## src/rtl/fetch_stage.sv

```systemverilog
// Fetch stage of the pipelined ARM core: PC register, next-PC selection,
// Fetch/Decode pipeline register and saturating stall/flush event counters.
module fetch_stage #(
    parameter logic [31:0] RESET_PC  = 32'h0000_0000,
    parameter int          CNT_WIDTH = 16
) (
    input  logic                 clk,
    input  logic                 reset,
    input  logic                 StallF,
    input  logic                 StallD,
    input  logic                 FlushD,
    input  logic                 BranchTakenE,
    input  logic [31:0]          ALUResultE,
    input  logic                 PCSrcW,
    input  logic [31:0]          ResultW,
    input  logic [31:0]          InstrF,
    input  logic                 CountClr,
    output logic [31:0]          PCF,
    output logic [31:0]          PCPlus4F,
    output logic [31:0]          InstrD,
    output logic [31:0]          PCD,
    output logic                 ValidD,
    output logic [CNT_WIDTH-1:0] StallCount,
    output logic [CNT_WIDTH-1:0] FlushCount
);

    logic [31:0]          pc_r;
    logic [31:0]          pc_plus4_s;
    logic [31:0]          next_pc_s;
    logic                 redirect_s;
    logic [31:0]          instr_d_r;
    logic [31:0]          pc_d_r;
    logic                 valid_d_r;
    logic [CNT_WIDTH-1:0] stall_cnt_r;
    logic [CNT_WIDTH-1:0] flush_cnt_r;

    // Counters stick at all-ones so a long run never wraps to a misleading small value.
    function automatic logic [CNT_WIDTH-1:0] sat_inc(input logic [CNT_WIDTH-1:0] value);
        if (&value) begin
            return value;
        end else begin
            return value + CNT_WIDTH'(1'b1);
        end
    endfunction

    assign pc_plus4_s = pc_r + 32'd4;
    assign redirect_s = BranchTakenE | PCSrcW;

    // Next-PC select: Execute branch beats Writeback PC write; targets are word-aligned.
    always_comb begin
        next_pc_s = pc_plus4_s;
        if (BranchTakenE) begin
            next_pc_s = {ALUResultE[31:2], 2'b00};
        end else if (PCSrcW) begin
            next_pc_s = {ResultW[31:2], 2'b00};
        end else begin
            next_pc_s = pc_plus4_s;
        end
    end

    // PC register: a redirect must land even while Fetch is stalled.
    always_ff @(posedge clk) begin
        if (reset) begin
            pc_r <= RESET_PC;
        end else if (redirect_s || !StallF) begin
            pc_r <= next_pc_s;
        end else begin
            pc_r <= pc_r;
        end
    end

    // Fetch/Decode pipeline register with flush taking priority over stall.
    always_ff @(posedge clk) begin
        if (reset || FlushD) begin
            instr_d_r <= 32'h0000_0000;
            pc_d_r    <= 32'h0000_0000;
            valid_d_r <= 1'b0;
        end else if (StallD) begin
            instr_d_r <= instr_d_r;
            pc_d_r    <= pc_d_r;
            valid_d_r <= valid_d_r;
        end else begin
            instr_d_r <= InstrF;
            pc_d_r    <= pc_r;
            valid_d_r <= 1'b1;
        end
    end

    // Stall event counter; clear overrides a same-cycle increment.
    always_ff @(posedge clk) begin
        if (reset || CountClr) begin
            stall_cnt_r <= '0;
        end else if (StallF) begin
            stall_cnt_r <= sat_inc(stall_cnt_r);
        end else begin
            stall_cnt_r <= stall_cnt_r;
        end
    end

    // Flush event counter; clear overrides a same-cycle increment.
    always_ff @(posedge clk) begin
        if (reset || CountClr) begin
            flush_cnt_r <= '0;
        end else if (FlushD) begin
            flush_cnt_r <= sat_inc(flush_cnt_r);
        end else begin
            flush_cnt_r <= flush_cnt_r;
        end
    end

    assign PCF        = pc_r;
    assign PCPlus4F   = pc_plus4_s;
    assign InstrD     = instr_d_r;
    assign PCD        = pc_d_r;
    assign ValidD     = valid_d_r;
    assign StallCount = stall_cnt_r;
    assign FlushCount = flush_cnt_r;

endmodule

```

## config.mk

```make
export PLATFORM = asap7
export DESIGN_NAME = fetch_stage
export DESIGN_NICKNAME = d
export VERILOG_FILES = /design/src/rtl/fetch_stage.sv
export SDC_FILE = /design/constraint.sdc
export NUM_CORES = 1
export LEC_CHECK = 0
export BUFFER_PORTS_ARGS = -buffer_cell BUFx2_ASAP7_75t_R
export CORE_AREA = 1 1 13 15.6
export CORNER = BC
export CTS_CLUSTER_SIZE = 20
export DETAILED_ROUTE_END_ITERATION = 12
export DIE_AREA = 0 0 14 16.6
export PLACE_DENSITY = 0.84
export SYNTH_ARGS = -nofsm -noshare
export SYNTH_HDL_FRONTEND = slang
export SYNTH_SLANG_ARGS = --single-unit
```

## constraint.sdc

```tcl
# times in ps, capacitances in fF
create_clock -name clk -period 410 [get_ports clk]
set_input_delay 82 -clock clk [delete_from_list [all_inputs] [get_ports clk]]
set_output_delay 82 -clock clk [all_outputs]
set_load 5 [all_outputs]
```

==> qor.yml, run 1 <==
synth-seq-cells: 125
rr_endpoint: "PCF[27]"
hold_violations: 0
dr.pass1.iters: 4
final-setup-viol-count: 0
ys.warnings.count: 1
relSlewSlack_pct: 51.4
finalWirelength_um: 2320
cts_setup_buffers: 0
path_max_fanout: 14
path_class: "register to output pin"
postRouteAntennaNets: 0
ctsResizeCount: 0
r2r-start: "PCF[2]"
period_share_pct: 95.6
ys.flop_type: "DFFHQNx1"
final_cell_area_sq_um: 117
worstSkewPairLatency_ps: 62
clock_skew_ps: 4.27
numPortBuffers: 254
clockRootBuffer: "BUFx4"
hold_path.class: "register to register"
place_congestion: 0.569
cts.clk_slew.worst_paths_ps: 12
finalCriticalPeriod_ps: 392
ir_worst_vdd_mv: 3.81
coreArea_sq_um: 171
synth_area_leaders: "DFFHQNx1 (39%), OA211x2 (11%), INVx1 (6.6%)"
outcome: "completed"
syn_area_per_cell_sq_um: 0.122
hpwl_um: 1730
synthArstFlopShare_pct: 0
synth_comb_area_leader: "compound AO/OA/AOI/OAI gates"
endpoint: "PCPlus4F[20]"
antennaDiodeCount: 0
report.final.slew_viol_count: 0
end_kind: "output pin"
drtIter0Drc: 200
grt_pass1_vias: 7129
required_ps: 328
worstMarginPinSlew_ps: 155
synth_area_sq_um: 92.8
rows: 53
max_freq_mhz: 2550
fp.dieH_um: 16.6
drc: 0
cts_tree: "done"
clockBufferDepth: 2
ys_top_cells_by_count: "INVx1 (141), DFFHQNx1 (125), OA211x2 (88)"
num_vias: 7657
clock_sinks: 125
ys_seq_area_share_pct: 39.3
crit_arrival_ps: 310
initial_utilization_pct: 54.3
synth-compound-area-share_pct: 24.0
reg2reg_depth: 7
power_density_nw_per_um2: 11200
fin_nets: 1094
utilization_pct: 68.6
grt_overflow: 0
synth_largest_area_cell: "DFFHQNx1"
ys_types: 32
numCtsBuffers: 17
hold_path_depth: 1
drive_gt1_share_pct: 52.4
yosysMostFrequentCell: "INVx1"
cts_hold_buf: 0
place_area_sq_um: 111
rsz0062_at_grt: "no"
ios: 265
cp-startpoint: "PCF[2]"
cap_viol_max_count: 0
startpoint_type: "register"
grt_max_degree: 64
grt_pass1_wl_um: 3590
synthAdderAreaFrac_pct: 0
synth_xor_area_share_pct: 5.03
leakage_nw: 75.8
grtUsageTotal_pct: 12.0
fill_cells: 898
routedWlPerCell_um: 2.10
setup_tns_ps: 0
die_x_um: 14
reg2reg_setup_slack_ps: 148
dieArea_sq_um: 232
p_total_mw: 1.31
netlist_instances: 759
synth-simple-area-share_pct: 20.7
via_per_inst: 6.91
area_growth_pct: 26.2
synth.top_cell.area_share_pct: 39.3
cts_max_level: 4
-- where the power goes --
part           leakage [nW]  switching (mW)  internal [mW]
combinational          49.9           0.130          0.109
clock                  5.51           0.213          0.364
sequential             20.4          0.0148          0.483
-- registers in the layout (all words and copies together) (netlist names) --
name / flops
FlushCount: 16
InstrD: 32
PCD: 30
PCF: 30
StallCount: 16
ValidD: 1
-- layout make-up --
cell class                 count  area [sq um]  share of cell area [%]
clock buffer                  22          5.03                    4.30
clock inverter                 9         0.816                   0.697
inverter                     141          6.17                    5.27
multi-input combinational    439          46.2                    39.4
sequential                   125          36.5                    31.1
tap                          106          3.09                    2.64
tie                            6         0.262                   0.224
timing repair buffer         260          19.1                    16.3
-- per-stage QoR --
| stage | std cells | hold slack, ps | setup slack [ps] |
|---|---|---|---|
| floorplan | 764 | 36.7 | 92.0 |
| global placement | 1077 | 38.7 | 78.0 |
| detailed placement | 1077 | 39.1 | 75.8 |
| CTS | 1108 | 39.4 | 19.7 |
| global route | 1108 | 38.6 | 9.43 |
| finish | 1108 | 39.6 | 18.1 |
-- critical path, stage by stage (launching register included) --
cell and delay (ps):
DFFHQNx1 50, OR5x1 51, OR3x2 31, BUFx3 22
OR4x1 35, OR2x2 20, AOI21x1 10, BUFx2 22
-- layout by cell type, fill, tap and decap left out, types with 4 or more instances in the layout --
cell type / netlist / layout
INVx1: 141 / 141
NAND2x1: 46 / 46
AO221x1: 8 / 8
AND3x1: 19 / 19
BUFx3: 1 / 5
AOI21x1: 9 / 9
OA211x2: 88 / 88
OAI21x1: 18 / 18
DFFHQNx1: 125 / 125
AND2x2: 27 / 27
OR2x2: 47 / 47
OA21x2: 38 / 38
INVx5: 0 / 4
TIELOx1: 1 / 6
OR4x1: 17 / 17
BUFx10: 0 / 16
OR3x1: 34 / 34
AO21x1: 30 / 30
OR5x1: 7 / 7
BUFx2: 51 / 254
XNOR2x2: 26 / 26
INVx3: 0 / 4
NOR2x1: 9 / 9
-- worst min-delay path by stage --
stage,endpoint,from,slack (ps)
4_1_cts,FlushCount[15],FlushCount[15],39
6_report,FlushCount[15],FlushCount[15],40
2_1_floorplan,FlushCount[15],FlushCount[15],37
3_5_place_dp,FlushCount[15],FlushCount[15],39
3_3_place_gp,FlushCount[15],FlushCount[15],39
5_1_grt,FlushCount[15],CountClr,39
-- logic make-up after synthesis --
kind of cell / count (synthesis)
simple gates: 211
compound gates: 199
buf+inv: 194
flops: 125
xor+xnor: 29
other cells: 1
-- routing by layer --
layer	vias up	wire, um	track usage, %
M1	2978	-	-
M2	3933	821	25.9
M3	596	1060	22.6
M4	150	308	5.98
M5	0	132	4.77
M6	0	0	0
M7	-	0	0
Note: power is estimated with default switching activity, not from simulation.
==> inputs of run 2 (changes only) <==
SETUP_SLACK_MARGIN = 30.0   (was not set)
==> run 2 against run 1 <==
Effect of this change: sequential power hardly changed; register-to-register slack improved by 10 ps; non-clock buffer count grew 3; critical endpoint unchanged; worst hold slack lost 0.13 ps; sequential share of layout area shrank 0.065 points; total power increased by 0.16%; via count up 1.0%; wire length increased by 0.47%; die area is the same; critical path type unchanged.
==> qor.yml, run 2 (synthesized netlist as in run 1, its figures left out) <==
fin_nets: 1097
finalWorstSetupSlack_ps: 37.0
min_to: "FlushCount[15]"
hold_path_depth: 1
grt_pass1_wl_um: 3590
largest_register_ffs: 32
rsz0062_at_grt: "no"
wl_m2_um: 819
end_kind: "output pin"
area_growth_pct: 26.5
coreArea_sq_um: 171
pre_cts_ws_ps: 75.8
outcome: "completed"
path_class: "register to output pin"
grtUsageTotal_pct: 12.0
dp_cells: 1077
clock_sinks: 125
setup_tns_ps: 0
reg2reg_setup_slack_ps: 158
worstMarginPinSlew_ps: 157
cts.clk_slew.worst_paths_ps: 12
reg2reg_depth: 6
r2r-start: "StallCount[0]"
layout_commonest_cell: "BUFx2"
drc: 0
report.final.slew_viol_count: 0
hold_path.class: "register to register"
wl_m4_um: 315
dieArea_sq_um: 232
startpoint_type: "register"
drtIter0Drc: 222
hpwl_um: 1730
ios: 265
numPortBuffers: 254
drive_gt1_share_pct: 52.7
final-setup-viol-count: 0
rr_endpoint: "StallCount[2]"
seq_area_sq_um: 36.5
power_switching_uw: 359
multi_input_area_sq_um: 46.2
grt_max_degree: 64
num_vias: 7736
crit_arrival_ps: 291
fin_cells: 1111
p_comb_share_pct: 18.2
clkPwrFrac_pct: 43.9
die_x_um: 14
leakage_nw: 76.3
p_total_mw: 1.32
cap_viol_max_count: 0
finalWirelength_um: 2330
worstSkewPairLatency_ps: 63
required_ps: 328
place_congestion: 0.569
p_sw_share_pct: 27.3
fill_cells: 896
clockRootBuffer: "BUFx4"
period_share_pct: 91.0
hp-start: "FlushCount[15]"
via_per_inst: 6.96
hold_violations: 0
utilization_pct: 68.7
fp.dieH_um: 16.6
cellInternalPower_uw: 957
power_density_nw_per_um2: 11200
relSlewSlack_pct: 51.1
max_freq_mhz: 2680
dr_wl_m3_um: 1070
path_max_fanout: 14
routedWlPerCell_um: 2.10
postRouteAntennaNets: 0
initial_utilization_pct: 54.3
final_cell_mix: "BUFx2 (254), INVx1 (141), DFFHQNx1 (124)"
grt_overflow: 0
ir_worst_vdd_mv: 3.81
clockBufferDepth: 2
rows: 53
numCtsBuffers: 17
pwr-share-seq_pct: 37.8
clock_skew_ps: 4.86
cts_tree: "done"
antennaDiodeCount: 0
finalCriticalPeriod_ps: 373
cts_max_level: 4
dr.pass1.iters: 4
grt_pass1_vias: 7134
[run 2: changes by cell type in the layout (fill, tap and decap cells not counted)]
cell      previous run  this run
DFFHQNx2             0         1
BUFx3                5         8
DFFHQNx1           125       124
OR5x2                0         1
OR5x1                7         6
[run 2: how the worst max path moves through the flow]
stage / startpoint / to / slack, ps / cells after the start
6_report: PCF[2] / PCPlus4F[20] / 37 / 7
5_1_grt: PCF[2] / PCPlus4F[20] / 30 / 7
4_1_cts: PCF[2] / PCPlus4F[20] / 32 / 7
3_5_place_dp: BranchTakenE / PCF[28] / 76 / 6
3_3_place_gp: BranchTakenE / PCF[28] / 78 / 6
2_1_floorplan: PCF[2] / PCPlus4F[29] / 92 / 6
[run 2: what timing repair did]
item / 4_1_cts / 5_1_grt
hold buffers: 0 / 0
setup buffers: 1 / 2
pin swaps: 1 / 0
gates resized for setup: 2 / 0
setup endpoints to repair: 4 / 2
[run 2: per-layer routing]
metal | track usage (%) | share of wire (%)
M7 | 0 | 0
M6 | 0 | 0
M4 | 5.98 | 14
M5 | 4.77 | 5.6
M3 | 22.6 | 46
M2 | 26.0 | 35
[run 2: stage by stage]
step | hold slack, ps | instance area [sq um]
2_1_floorplan | 36.7 | 93.0
3_5_place_dp | 39.1 | 111
4_1_cts | 39.4 | 117
6_report | 39.5 | 117
3_3_place_gp | 38.7 | 111
5_1_grt | 38.6 | 117
[run 2: area by class of cell]
type	instances	share of cell area, %
Inverter	141	5.25
Clock buffer	22	4.29
Tap cell	106	2.63
Sequential cell	125	31.1
Tie cell	6	0.224
Timing Repair Buffer	263	16.5
Multi-Input combinational cell	439	39.3
Clock inverter	9	0.696
[run 2: power groups by stage]
stage	clock network [mW]	registers [mW]	logic, mW
5_1_grt	0.595	0.499	0.248
3_5_place_dp	0	0.511	0.238
6_report	0.578	0.498	0.240
2_1_floorplan	0	0.510	0.175
4_1_cts	0.579	0.498	0.239
3_3_place_gp	0	0.511	0.237
[run 2: critical path: stages, from the launching register on]
cell      delay, ps
DFFHQNx2         46
OR5x2            41
OR3x2            27
BUFx3            22
OR4x1            35
OR2x2            20
AOI21x1          10
BUFx2            22
==> inputs of run 3 (changes only) <==
--- a/config.mk
+++ b/config.mk
@@ -13,2 +13,3 @@
 export DIE_AREA = 0 0 14 16.6
+export GPL_TIMING_DRIVEN = 0
 export PLACE_DENSITY = 0.84
==> constraint.sdc (replaced) <==
# times in ps, capacitances in fF
create_clock -name clk -period 410 [get_ports clk]
set_input_delay 123 -clock clk [delete_from_list [all_inputs] [get_ports clk]]
set_output_delay 123 -clock clk [all_outputs]
set_load 5 [all_outputs]
==> run 3 against run 2 <==
Effect of this change: critical path type unchanged; wire length is 9.6% higher; total power is 3.8% higher; largest cell class unchanged; setup slack worse by 31 ps; global-route usage is 1.0 points higher.
==> qor.yml, run 3 (synthesized netlist as in run 1, its figures left out) <==
grtUsageTotal_pct: 13.1
drtIter0Drc: 222
utilization_pct: 72.7
path_common_cell: "OR4x1"
rows: 53
cts_max_level: 4
finalCriticalPeriod_ps: 404
rsz0062_at_grt: "yes"
coreArea_sq_um: 171
relSlewSlack_pct: 81.8
fin_nets: 1160
end_kind: "output pin"
path_class: "register to output pin"
clock_skew_ps: 4.38
cp_slowest_stage_delay_ps: 39
worstMarginPinSlew_ps: 58.2
grt_pass1_wl_um: 3850
place_congestion: 0.597
reg2reg_setup_slack_ps: 161
crit_arrival_ps: 281
cts_hold_buf: 0
cp_cell_sequence: "OR5x1, BUFx3, OR3x2, OR4x1, OR4x1, XNOR2x2, BUFx6f"
layout_commonest_cell: "BUFx2"
via_per_inst: 6.91
largest_register_ffs: 32
drc: 0
numCtsBuffers: 17
cap_viol_max_count: 0
path_max_fanout: 4
max_freq_mhz: 2480
seq_area_sq_um: 36.5
clockRootBuffer: "BUFx4"
crit_slowest_cell: "DFFHQNx1"
routedWlPerCell_um: 2.18
dp_cells: 1121
grt_overflow: 0
finalWirelength_um: 2560
setup_tns_ps: 0
cts.clk_slew.worst_paths_ps: 11
hold_violations: 0
grt_pass1_vias: 7425
postRouteAntennaNets: 0
p_total_mw: 1.37
worstSkewPairLatency_ps: 62
outcome: "completed"
final-setup-viol-count: 0
fill_cells: 878
area_growth_pct: 33.8
leakage_nw: 83.8
fin_cells: 1173
initial_utilization_pct: 54.3
hold-worst-slack_ps: 38.8
period_share_pct: 98.4
required_ps: 287
dr.pass1.iters: 4
fp.dieH_um: 16.6
ios: 265
drive_gt1_share_pct: 55.7
hpwl_um: 1960
final_cell_mix: "BUFx2 (282), INVx1 (141), DFFHQNx1 (124)"
die_x_um: 14
dieArea_sq_um: 232
startpoint_type: "register"
ir_worst_vdd_mv: 4.59
hold_path.class: "register to register"
power_density_nw_per_um2: 11000
report.final.slew_viol_count: 0
clock_sinks: 125
numPortBuffers: 251
num_vias: 8104
grt_max_degree: 17
antennaDiodeCount: 0
clockBufferDepth: 2
cts_tree: "done"
multi_input_area_sq_um: 46.4
## run 3: worst max-delay path, delay by kind of cell, from the launching register on
family,cells,cell delay [ps]
flops,1,39
xor+xnor,1,25
buf+inv,2,29
simple gates,4,124
## run 3: stage by stage
step | worst slack [ps] | instance area, sq um
floorplan | 51.0 | 93.0
global placement | 36.6 | 114
detailed placement | 37.5 | 114
CTS | 7.69 | 123
global route | -0.409 | 124
finish | 6.48 | 124
## run 3: final timing paths
kind                                startpoint              to  cells after the start
worst max-delay path                    PCF[4]    PCPlus4F[29]                      7
worst min-delay path            FlushCount[15]  FlushCount[15]                      1
worst max register to register   StallCount[0]   StallCount[2]                      8
worst min register to register  FlushCount[15]  FlushCount[15]                      1
## run 3: cell type report
class,count,share of cell area [%]
multi-input combinational,439,37.3
sequential,125,29.4
timing repair buffer,273,17.4
inverter,141,4.97
clock buffer,26,4.67
buffer,53,3.24
tap,106,2.49
clock inverter,4,0.294
tie,6,0.211
## run 3: report_power, final
group | leakage [nW] | internal (mW) | switching [mW]
logic | 57.5 | 0.123 | 0.138
registers | 20.4 | 0.483 | 0.0138
clock network | 5.90 | 0.408 | 0.200
## run 3: timing repair
| item | in CTS | in global routing |
|---|---|---|
| resized for setup | 39 | 20 |
| pin swaps | 16 | 11 |
| setup endpoints to repair | 20 | 20 |
| setup buffers | 19 | 3 |
## run 3: layer usage
metal  global-route usage, %  part of all wire [%]  routed length (um)
M5                      4.47                   5.0                 129
M4                      6.34                    15                 379
M2                      27.6                    33                 844
M6                         0                     0                   0
M7                         0                     0                   0
M3                      25.7                    47                1210
